## src/rtl/reg_file.sv

```systemverilog
// Two-read / one-write register file with an optional hardwired zero entry,
// optional write-to-read forwarding, and a one-entry-per-cycle clear sequencer.
module reg_file #(
  parameter int WIDTH    = 32,
  parameter int ADDR_W   = 4,
  parameter int ZERO_REG = 1,
  parameter int BYPASS   = 1
) (
  input  logic              clk,
  input  logic              rst_n,
  input  logic              wr_en,
  input  logic [ADDR_W-1:0] write_reg,
  input  logic [WIDTH-1:0]  write_data,
  input  logic              rd_en_a,
  input  logic              rd_en_b,
  input  logic [ADDR_W-1:0] read_reg_a,
  input  logic [ADDR_W-1:0] read_reg_b,
  output logic [WIDTH-1:0]  read_data_a,
  output logic [WIDTH-1:0]  read_data_b,
  input  logic              clr_req,
  output logic              busy
);
  localparam int DEPTH = 2**ADDR_W;
  localparam int NPORT = 2;

  typedef enum logic {IDLE, CLEAR} state_t;

  state_t                               state;
  logic [ADDR_W-1:0]                    clr_idx;
  logic [DEPTH-1:0][WIDTH-1:0]          mem;
  logic                                 wr_ok;
  logic [NPORT-1:0]                     rd_en;
  logic [NPORT-1:0][ADDR_W-1:0]         rd_addr;
  logic [NPORT-1:0][WIDTH-1:0]          rd_data;

  // Entry 0 is never written when hardwired, so its flops stay at reset zero
  // and a plain array read returns 0 without an extra read-side mux.
  assign wr_ok = wr_en && !busy && !(ZERO_REG != 0 && write_reg == '0);

  always_ff @(posedge clk or negedge rst_n) begin
    if (!rst_n) begin
      state   <= IDLE;
      clr_idx <= '0;
      busy    <= 1'b0;
    end else begin
      case (state)
        IDLE: if (clr_req) begin
          state   <= CLEAR;
          busy    <= 1'b1;
          clr_idx <= '0;
        end
        CLEAR: begin
          clr_idx <= clr_idx + 1'b1;
          if (clr_idx == ADDR_W'(DEPTH-1)) begin
            state <= IDLE;
            busy  <= 1'b0;
          end
        end
        default: begin
          state <= IDLE;
          busy  <= 1'b0;
        end
      endcase
    end
  end

  // A clear-start edge is still IDLE, so a coincident write lands first and
  // is wiped later when the sweep reaches its index.
  always_ff @(posedge clk or negedge rst_n) begin
    if (!rst_n)
      mem <= '0;
    else if (busy)
      mem[clr_idx] <= '0;
    else if (wr_ok)
      mem[write_reg] <= write_data;
  end

  assign rd_en   = {rd_en_b, rd_en_a};
  assign rd_addr = {read_reg_b, read_reg_a};

  // Forwarding keys off wr_ok, so dropped writes and clear zeroing never bypass.
  always_ff @(posedge clk or negedge rst_n) begin
    if (!rst_n)
      rd_data <= '0;
    else
      for (int p = 0; p < NPORT; p++)
        if (rd_en[p])
          rd_data[p] <= (BYPASS != 0 && wr_ok && write_reg == rd_addr[p])
                        ? write_data : mem[rd_addr[p]];
  end

  assign read_data_a = rd_data[0];
  assign read_data_b = rd_data[1];

endmodule

```

## config.mk

```make
export PLATFORM = ihp-sg13g2
export DESIGN_NAME = reg_file
export DESIGN_NICKNAME = d
export VERILOG_FILES = /design/src/rtl/reg_file.sv
export SDC_FILE = /design/constraint.sdc
export NUM_CORES = 1
export LEC_CHECK = 0
export ABC_AREA = 1
export BUFFER_PORTS_ARGS = -buffer_cell sg13g2_buf_4
export CORE_MARGIN = 20
export CORE_UTILIZATION = 28
export CTS_BUF_LIST = sg13g2_buf_4
export DETAILED_ROUTE_END_ITERATION = 10
export MAX_ROUTING_LAYER = Metal4
export PLACE_DENSITY = 0.46
export SLEW_MARGIN = 30
export SYNTH_ARGS = -nofsm -noshare
export SYNTH_HDL_FRONTEND = slang
export SYNTH_SLANG_ARGS = --single-unit
export TNS_END_PERCENT = 20
```

## constraint.sdc

```tcl
create_clock -name clk -period 1.4 [get_ports clk]
set_input_delay 0.07 -clock clk [delete_from_list [all_inputs] [get_ports clk]]
set_output_delay 0.07 -clock clk [all_outputs]
set_load 0.01 [all_outputs]
```

After elaboration in Yosys (flattened, before gate mapping). Index checks and enable logic that the tools add are counted.

Input bits: 50. Bits in registers: 582. Logic and storage cells: 68. Output and inout port bits: 65.

Reductions and logical operators: 11. Equal/unequal tests: 5. Mux-type cells: 21. $add $sub $neg: 1. $lt $le $gt $ge: 6. Bitwise operators: 3.

Operators by type and width (count): $mux 512 (2); $and 512x512->512 (1); $bwmux 512 (1); $not 512->512 (1); $bmux 32 s4 (2); $demux 32 s4 (2); $mux 32 (6); $lt 4x5->1 const B (4); $eq 4x4->1 (2); $ge 4x1->1 const B (2); $pmux 4 s2 (1); $logic_and 1x1->1 (6); $add 4x1->4 const B (1); $eq 4x4->1 const B (1); $logic_not 4->1 (1); $mux 1 (4); $mux 4 (1); $pmux 1 s2 (2); $logic_not 1->1 (2); $ne 2x1->1 const B (1); $ne 2x2->1 const B (1); $reduce_and 2->1 (1); $reduce_bool 2->1 (1); $not 1->1 (1).

Depth between registers and ports, before layout. Gate-level depths: netlist (run 1).

Depth in word-level cells: 7. Mapped depth: 12. Depth with buffers taken out: 9.

Worst setup path before layout (run 1). OpenSTA, ideal clock, no wires.

Path kind: register to register. Start: register busy. End: register rd_data (netlist bit read_data_b[5]). Required time: 1.281 ns. Setup slack: 0.377 ns. Path buffers: 3. Setup time: 0.119 ns. Cell stages (with the launch flop): 12. Period minus slack after synthesis: 1.023 ns. Arrival: 0.904 ns. Cell sequence: dfrbpq_1 buf_8 inv_2 nand2_2 a21oi_1 inv_2 nor3_2 buf_8 buf_8 a21oi_1 nand2_1 nand2_1.

Cells in the longest elaborated chain, start to end: 5.

Ends and longest elaborated chain: start, declared (RTL line 21) `output logic busy`; start signal, assigned (RTL line 44) `busy <= 1'b0;`; start signal, assigned (RTL line 49) `busy <= 1'b1;`; start signal, assigned (RTL line 56) `busy <= 1'b0;`; $logic_not 1->1 (RTL line 38) `assign wr_ok = wr_en && !busy && !(ZERO_REG != 0 && write_reg == '0);`; $logic_and 1x1->1 (2 in series) (RTL line 38); $logic_and 1x1->1 (RTL line 88) `rd_data[p] <= (BYPASS != 0 && wr_ok && write_reg == rd_addr[p])`; $mux 32 (RTL line 89) `? write_data : mem[rd_addr[p]];`; end signal, assigned by index (RTL line 88); end, declared (RTL line 34) `logic [NPORT-1:0][WIDTH-1:0] rd_data;`.

No other way between the ends. A chain may end at the register's enable or synchronous reset.

Worst setup path after layout (run 1).
Start: input wr_en. End: register mem[142] in the netlist's numbering.

Cells in the longest elaborated chain, start to end: 3.

Ends and longest elaborated chain: start, declared (RTL line 11) `input logic wr_en,`; $logic_and 1x1->1 (2 in series) (RTL line 38); $reduce_bool 2->1 (no line); end signal, assigned by index (RTL line 75) `mem[write_reg] <= write_data;`; end, declared (RTL line 30) `logic [DEPTH-1:0][WIDTH-1:0] mem;`.

No other way between the ends.

==> impl_metrics.env, run 1 <==
export IMPL_status="complete, but fails checks"
export IMPL_violations="max-fanout violations, negative setup slack"
export IMPL_synth_compound_area_share=0.0860
export IMPL_dieArea_sq_mm=0.277
export IMPL_num_io_pins=115
export IMPL_ys_ff_latch=582
export IMPL_synth_area_leaders="dfrbpq_1 43%, nand2_1 18%, nand3_1 11%"
export IMPL_vias=35700
export IMPL_r2r_end="read_data_a[31]$_DFFE_PN0P_"
export IMPL_ant_nets=0
export IMPL_setup_slack_ns=-0.00172
export IMPL_worstMarginPinSlew_ns=0.454
export IMPL_setup_viol=1
export IMPL_firstDrtPassIters=5
export IMPL_fin_total_pwr_uw=50600
export IMPL_reg2reg_from="busy$_DFFE_PN0P_"
export IMPL_drt_iter0_drc=2112
export IMPL_synth_cell_types=26
export IMPL_io_buffer_count=114
export IMPL_drive_gt1_frac=0.163
export IMPL_finalWirelength_um=213000
export IMPL_drv_fanout=1
export IMPL_cp_arrival_ns=1.87
export IMPL_cap_viol_max_count=0
export IMPL_grt_pass1_wl_um=304000
export IMPL_cp_startpoint="wr_en"
export IMPL_crit_type="input pin to flop"
export IMPL_synth_cells=4939
export IMPL_die_w_um=526
export IMPL_wl_metal4_um=6850
export IMPL_drt_metal2_wl_um=103000
export IMPL_fmax_mhz=713
export IMPL_intPower_uw=35900
export IMPL_wl_per_cell_um=36.9
export IMPL_synthTopCellsByCount="1,673 x nand2_1, 801 x nand3_1, 582 x dfrbpq_1"
export IMPL_powerDensity_mw_per_mm2=668
export IMPL_seq_area_sq_mm=0.0285
export IMPL_rows=127
export IMPL_netSwitchingPower_uw=14700
export IMPL_p_comb_frac=0.266
export IMPL_tritoncts="built"
export IMPL_hold_path_class="input pin to flop"
export IMPL_die_h_um=526
export IMPL_start_util=0.284
export IMPL_cts_made_buffers=163
export IMPL_fin_worst_skew_ns=0.0392
export IMPL_htree_levels=5
export IMPL_clock_latency_ns=0.64
export IMPL_r2r_cells=13
export IMPL_final_util=0.324
export IMPL_ctsLongestPathBuffers=4
export IMPL_critPathCaptureType="flop"
export IMPL_hold_viol=0
export IMPL_grt_max_degree=17
export IMPL_ys_seq_area_frac=0.431
export IMPL_synth_nets=4989
export IMPL_num_nets_final=5758
export IMPL_netlist_area_sq_mm=0.0662
export IMPL_taps=0
export IMPL_critPathMaxFanout=8
export IMPL_synthSimpleGateAreaFrac=0.345
export IMPL_cts_root_buf="buf_4"
export IMPL_rrSetupSlack_ns=0.05
export IMPL_synth_comb_area_leader="simple AND/OR/NAND/NOR gates"
export IMPL_cts_sinks=582
export IMPL_vdd_drop_max_mv=24.0
export IMPL_synth_xor_area_frac=0.00175
export IMPL_multi_input_area_sq_mm=0.0287
export IMPL_drc=0
export IMPL_swShare=0.291
export IMPL_power_frac_clock=0.195
export IMPL_synth_top_area_frac=0.431
export IMPL_crit_end="mem[142]$_DFFE_PN0P_"
export IMPL_synth_most_common_cell="nand2_1"
export IMPL_highest_layer="Metal4"
export IMPL_antenna_found_initial=2
export IMPL_cp_start_kind="input pin"
export IMPL_area_growth_pct=14.3
export IMPL_slew_headroom=0.819
export IMPL_synthFlopType="dfrbpq_1"
export IMPL_synth_top_area_cell="dfrbpq_1"
export IMPL_worst_ep_required_time_ns=1.87
export IMPL_track_usage=0.134
export IMPL_synthMuxAreaShare=0
export IMPL_coreArea_sq_mm=0.233
export IMPL_finalCriticalPeriod_ns=1.40
export IMPL_grt_pass1_vias=37100
export IMPL_period_share=1.00
export IMPL_gp_congestion=0.615
export IMPL_p_leak_uw=10.2
export IMPL_yosysWarnings=1
export IMPL_metal3_length_um=104000
export IMPL_vias_per_cell=6.17
export IMPL_rsz0062_at_grt="true"
export IMPL_slew_violations=0
export IMPL_fillers=15900
export IMPL_synth_area_per_cell_sq_um=13.4
export IMPL_pwr_share_seq=0.539
export IMPL_dp_hpwl_um=164000
export IMPL_clk_pin_slew_ns=0.04
export IMPL_grt_ovfl_total=0
-- flip-flops by register name (all words and copies together), names as in the netlist --
| signal | flops |
|---|---|
| mem | 512 |
| state | 1 |
| busy | 1 |
| read_data_b | 32 |
| read_data_a | 32 |
| clr_idx | 4 |
-- per-layer routing --
layer / up-vias / global-route usage
Metal5: - / -
Metal3: 840 / 0.173
Metal2: 17100 / 0.217
Metal4: 0 / 0.00315
Metal1: 17800 / -
-- worst min-delay path by stage --
stage / to / cells past startpoint / start / slack, ns
floorplan: busy$_DFFE_PN0P_ / 0 / rst_n / 0.17
global placement: mem[256]$_DFFE_PN0P_ / 2 / mem[256]$_DFFE_PN0P_ / 0.28
detailed placement: mem[407]$_DFFE_PN0P_ / 2 / mem[407]$_DFFE_PN0P_ / 0.28
CTS: mem[148]$_DFFE_PN0P_ / 4 / write_data[20] / 0.004
global route: mem[49]$_DFFE_PN0P_ / 4 / write_data[17] / -0.02
finish: read_data_b[7]$_DFFE_PN0P_ / 7 / read_reg_b[0] / 0.07
-- what timing repair did --
item	CTS	global route
endpoints found under the setup margin	7	53
pin swaps	0	2
hold endpoints to repair	681	30
resized for setup	2	5
hold buffers	58	14
setup buffers	0	2
-- layout by cell type (no fill, tap or decap), types with 18 or more instances in the layout --
cell / n
a21oi_1: 68
a21oi_2: 18
buf_1: 361
buf_2: 208
buf_4: 406
buf_8: 137
dfrbpq_1: 582
dlygate4sd3_1: 72
inv_1: 495
inv_2: 22
nand2_1: 1672
nand2_2: 117
nand2b_1: 55
nand3_1: 801
nor2_1: 112
nor2b_1: 66
o21ai_1: 526
-- logic make-up after synthesis --
group / after synthesis
xor gates and xnor gates: 8
AOI/OAI and AO/OA: 616
and+or+nand+nor: 2847
DFF: 582
buffers and inverters: 886
-- critical path: stages --
cell and delay, ns:
dlygate4sd3_1 0.37, buf_4 0.11, buf_1 0.15, buf_1 0.14, nand3_1 0.13, dlygate4sd3_1 0.42
buf_4 0.13, buf_2 0.22, o21ai_1 0.12
-- final cells by class --
type                            count  share of cell area
Multi-Input combinational cell   3471               0.379
Sequential cell                   582               0.377
Timing Repair Buffer             1020               0.170
Inverter                          470              0.0352
Clock buffer                      177              0.0340
Clock inverter                     62             0.00518
Antenna cell                        2            0.000144
-- power groups by stage --
stage	Sequential [uW]	Combinational, uW	Clock (uW)
floorplan	27100	8040	0
global placement	27600	13300	0
detailed placement	27500	13300	0
CTS	27300	13500	9760
global route	27500	14700	10600
finish	27300	13500	9850
-- stage by stage --
step	setup TNS [ns]	hold WS [ns]	cells	instance area (sq um)	setup slack, ns
4_1_cts	0	0.00434	5766	75400	0.00659
5_1_grt	-0.00541	-0.0164	5784	75700	-0.00283
3_3_place_gp	-4.11	0.277	5468	71400	-0.0925
3_5_place_dp	-2.71	0.280	5469	71400	-0.0747
2_1_floorplan	0	0.167	4939	66200	0.377
6_report	-0.00172	0.0689	5784	75700	-0.00172
Power figures use the tool's default switching activity.
==> run 2: changes to the inputs <==
CORE_UTILIZATION = 64   (was 28)
PLACE_DENSITY = 0.88   (was 0.46)
TNS_END_PERCENT = 30   (was 20)
==> run 2 against run 1 <==
  * The flow still finishes with violations (max-fanout violations, negative setup slack)
  * Cell area is 3.9% lower
  * Via count up 7.2%
  * Maximum frequency is 2.5% lower
  * Worst setup slack got worse by 0.036 ns
  * Worst hold slack got worse by 0.031 ns
  * Sequential share of layout area increased by 1.5 points
  * Clock power is 19% lower
  * Sequential power hardly changed
  * Die area decreased by 53%
  * Wire length decreased by 16%
  * Critical path depth is 1 higher
  * Largest cell class unchanged
  * Largest power group unchanged
  * Highest routed layer unchanged
==> impl_metrics.env, run 2 (same netlist as run 1, synthesis figures left out) <==
export IMPL_status="complete, but fails checks"
export IMPL_violations="max-fanout violations, negative setup slack"
export IMPL_tritoncts="built"
export IMPL_ctsLongestPathBuffers=3
export IMPL_die_h_um=362
export IMPL_drt_iter0_drc=3651
export IMPL_worstPathCellList="buf_4 -> inv_4 -> dlygate4sd3_1 -> nor2_2 -> nand3_1 -> dlygate4sd3_1 -> buf_2 -> buf_2 -> buf_4 -> o21ai_1"
export IMPL_rsz0062_at_grt="true"
export IMPL_setup_slack_ns=-0.0379
export IMPL_slew_headroom=0.864
export IMPL_tns_ns=-0.258
export IMPL_finalWirelength_um=180000
export IMPL_fin_area_sq_mm=0.0727
export IMPL_multi_input_area_sq_mm=0.0287
export IMPL_start_util=0.649
export IMPL_finalCriticalPeriod_ns=1.44
export IMPL_grt_ovfl_total=0
export IMPL_wl_per_cell_um=31.6
export IMPL_fin_total_pwr_uw=47200
export IMPL_rrSetupSlack_ns=0.04
export IMPL_metal3_length_um=80800
export IMPL_track_usage=0.240
export IMPL_grt_pass1_wl_um=268000
export IMPL_hold_ws_ns=0.0382
export IMPL_worst_ep_required_time_ns=1.83
export IMPL_period_share=1.03
export IMPL_grt_max_degree=17
export IMPL_final_cell_mix="1,671 x nand2_1, 801 x nand3_1, 582 x dfrbpq_1"
export IMPL_worstMarginPinSlew_ns=0.340
export IMPL_critPathCaptureType="flop"
export IMPL_coreArea_sq_mm=0.102
export IMPL_taps=0
export IMPL_seq_area_sq_mm=0.0285
export IMPL_fillers=4633
export IMPL_top_register="mem"
export IMPL_grt_pass1_vias=35600
export IMPL_final_util=0.713
export IMPL_vdd_drop_max_mv=16.9
export IMPL_htree_levels=4
export IMPL_cpPeakStageDelay_ns=0.41
export IMPL_cts_made_buffers=119
export IMPL_placed_cell_area_sq_mm=0.0693
export IMPL_num_nets_final=5656
export IMPL_path_buf_inv=7
export IMPL_largest_reg_flops=512
export IMPL_drc=0
export IMPL_critPathTopFamily="buffers and inverters"
export IMPL_drt_metal2_wl_um=77700
export IMPL_drv_fanout=1
export IMPL_antenna_cells=0
export IMPL_antenna_found_initial=0
export IMPL_io_buffer_count=114
export IMPL_p_leak_uw=2.31
export IMPL_final_common_cell="nand2_1"
export IMPL_rows=84
export IMPL_die_w_um=362
export IMPL_cts_root_buf="buf_4"
export IMPL_cp_arrival_ns=1.86
export IMPL_ant_nets=0
export IMPL_cts_sinks=582
export IMPL_wl_metal4_um=21100
export IMPL_setup_viol=15
export IMPL_powerDensity_mw_per_mm2=649
export IMPL_crit_type="input pin to flop"
export IMPL_cap_viol_max_count=0
export IMPL_vias_per_cell=6.75
export IMPL_clock_latency_ns=0.58
export IMPL_vias=38300
export IMPL_dp_hpwl_um=136000
export IMPL_drive_gt1_frac=0.136
export IMPL_slew_violations=0
export IMPL_clk_pin_slew_ns=0.05
export IMPL_firstDrtPassIters=5
export IMPL_hold_path_class="input pin to flop"
export IMPL_dieArea_sq_mm=0.131
export IMPL_fin_worst_skew_ns=0.0394
export IMPL_cp_slowest_cell="dlygate4sd3_1"
export IMPL_hold_viol=0
export IMPL_cp_start_kind="input pin"
export IMPL_critPathMaxFanout=8
export IMPL_num_io_pins=115
export IMPL_area_growth_pct=9.79
export IMPL_gp_congestion=0.689
export IMPL_fmax_mhz=695
[run 2: cell count changes in the layout (fill, tap and decap cells not counted), moves of 11 or more]
cell / previous run / this run
buf_16: 13 / 1
buf_4: 406 / 308
dlygate4sd3_1: 72 / 59
inv_1: 495 / 484
buf_8: 137 / 82
buf_2: 208 / 190
buf_1: 361 / 451
[run 2: routing by layer]
| metal | global-route usage | part of all wire | up-vias |
|---|---|---|---|
| Metal3 | 0.280 | 0.45 | 2983 |
| Metal5 | - | 0 | - |
| Metal4 | 0.0112 | 0.12 | 0 |
| Metal1 | - | - | 17500 |
| Metal2 | 0.420 | 0.43 | 17800 |
[run 2: area by class of cell]
| type | count | share of cell area |
|---|---|---|
| sequential | 582 | 0.392 |
| clock buffer | 129 | 0.0258 |
| timing repair buffer | 962 | 0.145 |
| clock inverter | 61 | 0.00572 |
| inverter | 470 | 0.0366 |
| multi-input combinational | 3471 | 0.395 |
[run 2: worst paths after layout]
kind	start	to	depth (start not counted)
worst max register to register	busy$_DFFE_PN0P_	mem[163]$_DFFE_PN0P_	6
max in group asynchronous	rst_n	mem[237]$_DFFE_PN0P_	5
worst max-delay path	write_reg[0]	mem[189]$_DFFE_PN0P_	10
min in group asynchronous	rst_n	mem[37]$_DFFE_PN0P_	3
worst min register to register	mem[226]$_DFFE_PN0P_	mem[226]$_DFFE_PN0P_	2
worst min-delay path	read_reg_a[3]	read_data_a[16]$_DFFE_PN0P_	6
[run 2: repair_timing]
action,CTS,global route
gates resized for setup,0,16
setup buffers,0,2
hold buffers,50,9
endpoints found under the setup margin,0,59
endpoints found under the hold margin,570,16
[run 2: stage by stage]
stage	worst slack (ns)	instances
2_1_floorplan	0.377	4939
3_3_place_gp	0.0829	5423
3_5_place_dp	-0.0417	5424
4_1_cts	0.0102	5664
5_1_grt	-0.0249	5675
6_report	-0.0379	5675
[run 2: worst reg2reg max path, delay by kind of cell, from the launching register on]
kind / cells / stage delay [ns]
flip-flops: 1 / 0.19
AND/OR/NAND/NOR: 1 / 0.16
AO/OA/AOI/OAI: 1 / 0.20
buffers and inverters: 4 / 0.66
[run 2: power by group]
part	switching, uW	internal, uW
clock	4410	3570
sequential	1290	26000
combinational	7830	4020
==> run 3: changes to the inputs <==
CORE_UTILIZATION = 35   (was 64)
PLACE_DENSITY = 0.55   (was 0.88)
TNS_END_PERCENT = default   (was 30)
==> run 3 against run 2 <==
  * The flow finishes with violations (max-fanout violations)
  * Cell count up 0.69%
  * Clock-buffer cell count unchanged
  * Via count down 6.5%
  * Sequential share of layout area down 0.53 points
  * Power up 2.3%
  * Global-route usage down 8.7 points
  * Highest routed layer unchanged
==> impl_metrics.env, run 3 (same netlist as run 1, synthesis figures left out) <==
export IMPL_cp_start_kind="input pin"
export IMPL_swShare=0.292
export IMPL_gp_congestion=0.610
export IMPL_vias=35800
export IMPL_htree_levels=4
export IMPL_clk_pin_slew_ns=0.05
export IMPL_drive_gt1_frac=0.147
export IMPL_tns_ns=0
export IMPL_p_comb_frac=0.260
export IMPL_r2r_end="read_data_b[6]$_DFFE_PN0P_"
export IMPL_hold_viol=0
export IMPL_cp_startpoint="write_reg[0]"
export IMPL_rrSetupSlack_ns=0.09
export IMPL_track_usage=0.153
export IMPL_slew_violations=0
export IMPL_grt_pass1_wl_um=284000
export IMPL_io_buffer_count=114
export IMPL_crit_type="input pin to flop"
export IMPL_netSwitchingPower_uw=14100
export IMPL_num_nets_final=5681
export IMPL_coreArea_sq_mm=0.187
export IMPL_ctsLongestPathBuffers=3
export IMPL_period_share=0.983
export IMPL_finalWirelength_um=197000
export IMPL_largest_reg_flops=512
export IMPL_grt_pass1_vias=35800
export IMPL_worstHoldStart="read_reg_b[1]"
export IMPL_fin_area_sq_mm=0.0737
export IMPL_p_leak_uw=7.40
export IMPL_whs_path_depth=6
export IMPL_tritoncts="built"
export IMPL_fmax_mhz=727
export IMPL_cts_sinks=582
export IMPL_hold_path_class="input pin to flop"
export IMPL_rows=114
export IMPL_intPower_uw=34200
export IMPL_antenna_found_initial=2
export IMPL_dp_hpwl_um=153000
export IMPL_area_growth_pct=11.3
export IMPL_worst_ep_required_time_ns=1.82
export IMPL_cts_root_buf="buf_4"
export IMPL_critPathCaptureType="flop"
export IMPL_final_instance_count_excl_fill=5714
export IMPL_taps=0
export IMPL_violations="max-fanout violations"
export IMPL_start_util=0.354
export IMPL_wl_per_cell_um=34.5
export IMPL_die_h_um=475
export IMPL_firstDrtPassIters=7
export IMPL_fillers=12200
export IMPL_setup_viol=0
export IMPL_num_io_pins=115
export IMPL_cp_arrival_ns=1.80
export IMPL_power_frac_clock=0.174
export IMPL_powerDensity_mw_per_mm2=655
export IMPL_final_cell_mix="1,669 x nand2_1, 801 x nand3_1, 582 x dfrbpq_1"
export IMPL_cts_made_buffers=127
export IMPL_reg2reg_from="busy$_DFFE_PN0P_"
export IMPL_final_common_cell="nand2_1"
export IMPL_grt_max_degree=17
export IMPL_pwr_share_seq=0.566
export IMPL_critPathMaxFanout=8
export IMPL_die_w_um=475
export IMPL_ant_nets=0
export IMPL_vdd_drop_max_mv=24.6
export IMPL_slew_headroom=0.833
export IMPL_dieArea_sq_mm=0.226
export IMPL_status="complete, but fails checks"
export IMPL_crit_end="mem[170]$_DFFE_PN0P_"
export IMPL_placed_cell_area_sq_mm=0.0703
export IMPL_cap_viol_max_count=0
export IMPL_finalCriticalPeriod_ns=1.38
export IMPL_clock_latency_ns=0.58
export IMPL_drc=0
export IMPL_fin_worst_skew_ns=0.0381
export IMPL_drv_fanout=1
export IMPL_numPlacedInstances=5449
export IMPL_r2r_cells=12
export IMPL_top_register="mem"
export IMPL_final_util=0.394
export IMPL_drt_iter0_drc=2441
export IMPL_worstMarginPinSlew_ns=0.419
export IMPL_grt_ovfl_total=0
export IMPL_vias_per_cell=6.27
run 3: repair_timing:
action	CTS	global route
resized for setup	0	18
setup buffers	0	5
hold endpoints to repair	575	3
hold buffers	46	3
setup endpoints to repair	0	88
run 3: worst min-delay path by stage:
stage | endpoint | slack, ns
floorplan | busy$_DFFE_PN0P_ | 0.17
global placement | mem[29]$_DFFE_PN0P_ | 0.28
detailed placement | mem[174]$_DFFE_PN0P_ | 0.27
CTS | read_data_b[9]$_DFFE_PN0P_ | 0.008
global route | read_data_b[9]$_DFFE_PN0P_ | -0.01
finish | read_data_b[9]$_DFFE_PN0P_ | 0.06
run 3: area by class of cell:
type	instances	area [sq um]	share of cell area
Multi-Input combinational cell	3471	28700	0.389
Sequential cell	582	28500	0.387
Timing Repair Buffer	979	11400	0.154
Inverter	470	2670	0.0362
Clock buffer	129	1870	0.0254
Clock inverter	82	575	0.00781
Antenna cell	1	5.44	0.0000739
run 3: per-layer routing:
layer   wire length (um)  global-route usage
Metal2             93300               0.256
Metal3             94000               0.192
Metal4              9990             0.00262
Metal5                 0                   -
run 3: critical path, cell delays in order:
cell	delay (ns)
dlygate4sd3_1	0.39
buf_4	0.14
inv_4	0.03
nor2_2	0.10
nand3_1	0.18
dlygate4sd3_1	0.45
buf_4	0.13
buf_1	0.19
o21ai_1	0.12
run 3: power groups by stage:
stage,Combinational (uW),Clock [uW],Sequential [uW]
floorplan,8040,0,27100
global placement,12200,0,27600
detailed placement,12200,0,27600
CTS,12300,8320,27300
global route,13600,9040,27500
finish,12600,8400,27300
run 3: per-stage QoR:
| step | worst slack (ns) | power, uW | hold WS (ns) |
|---|---|---|---|
| 2_1_floorplan | 0.377 | 35200 | 0.167 |
| 3_3_place_gp | -0.0297 | 39700 | 0.278 |
| 3_5_place_dp | -0.104 | 39800 | 0.273 |
| 4_1_cts | 0.00113 | 47900 | 0.00823 |
| 5_1_grt | -0.00731 | 50200 | -0.0111 |
| 6_report | 0.0236 | 48200 | 0.0586 |
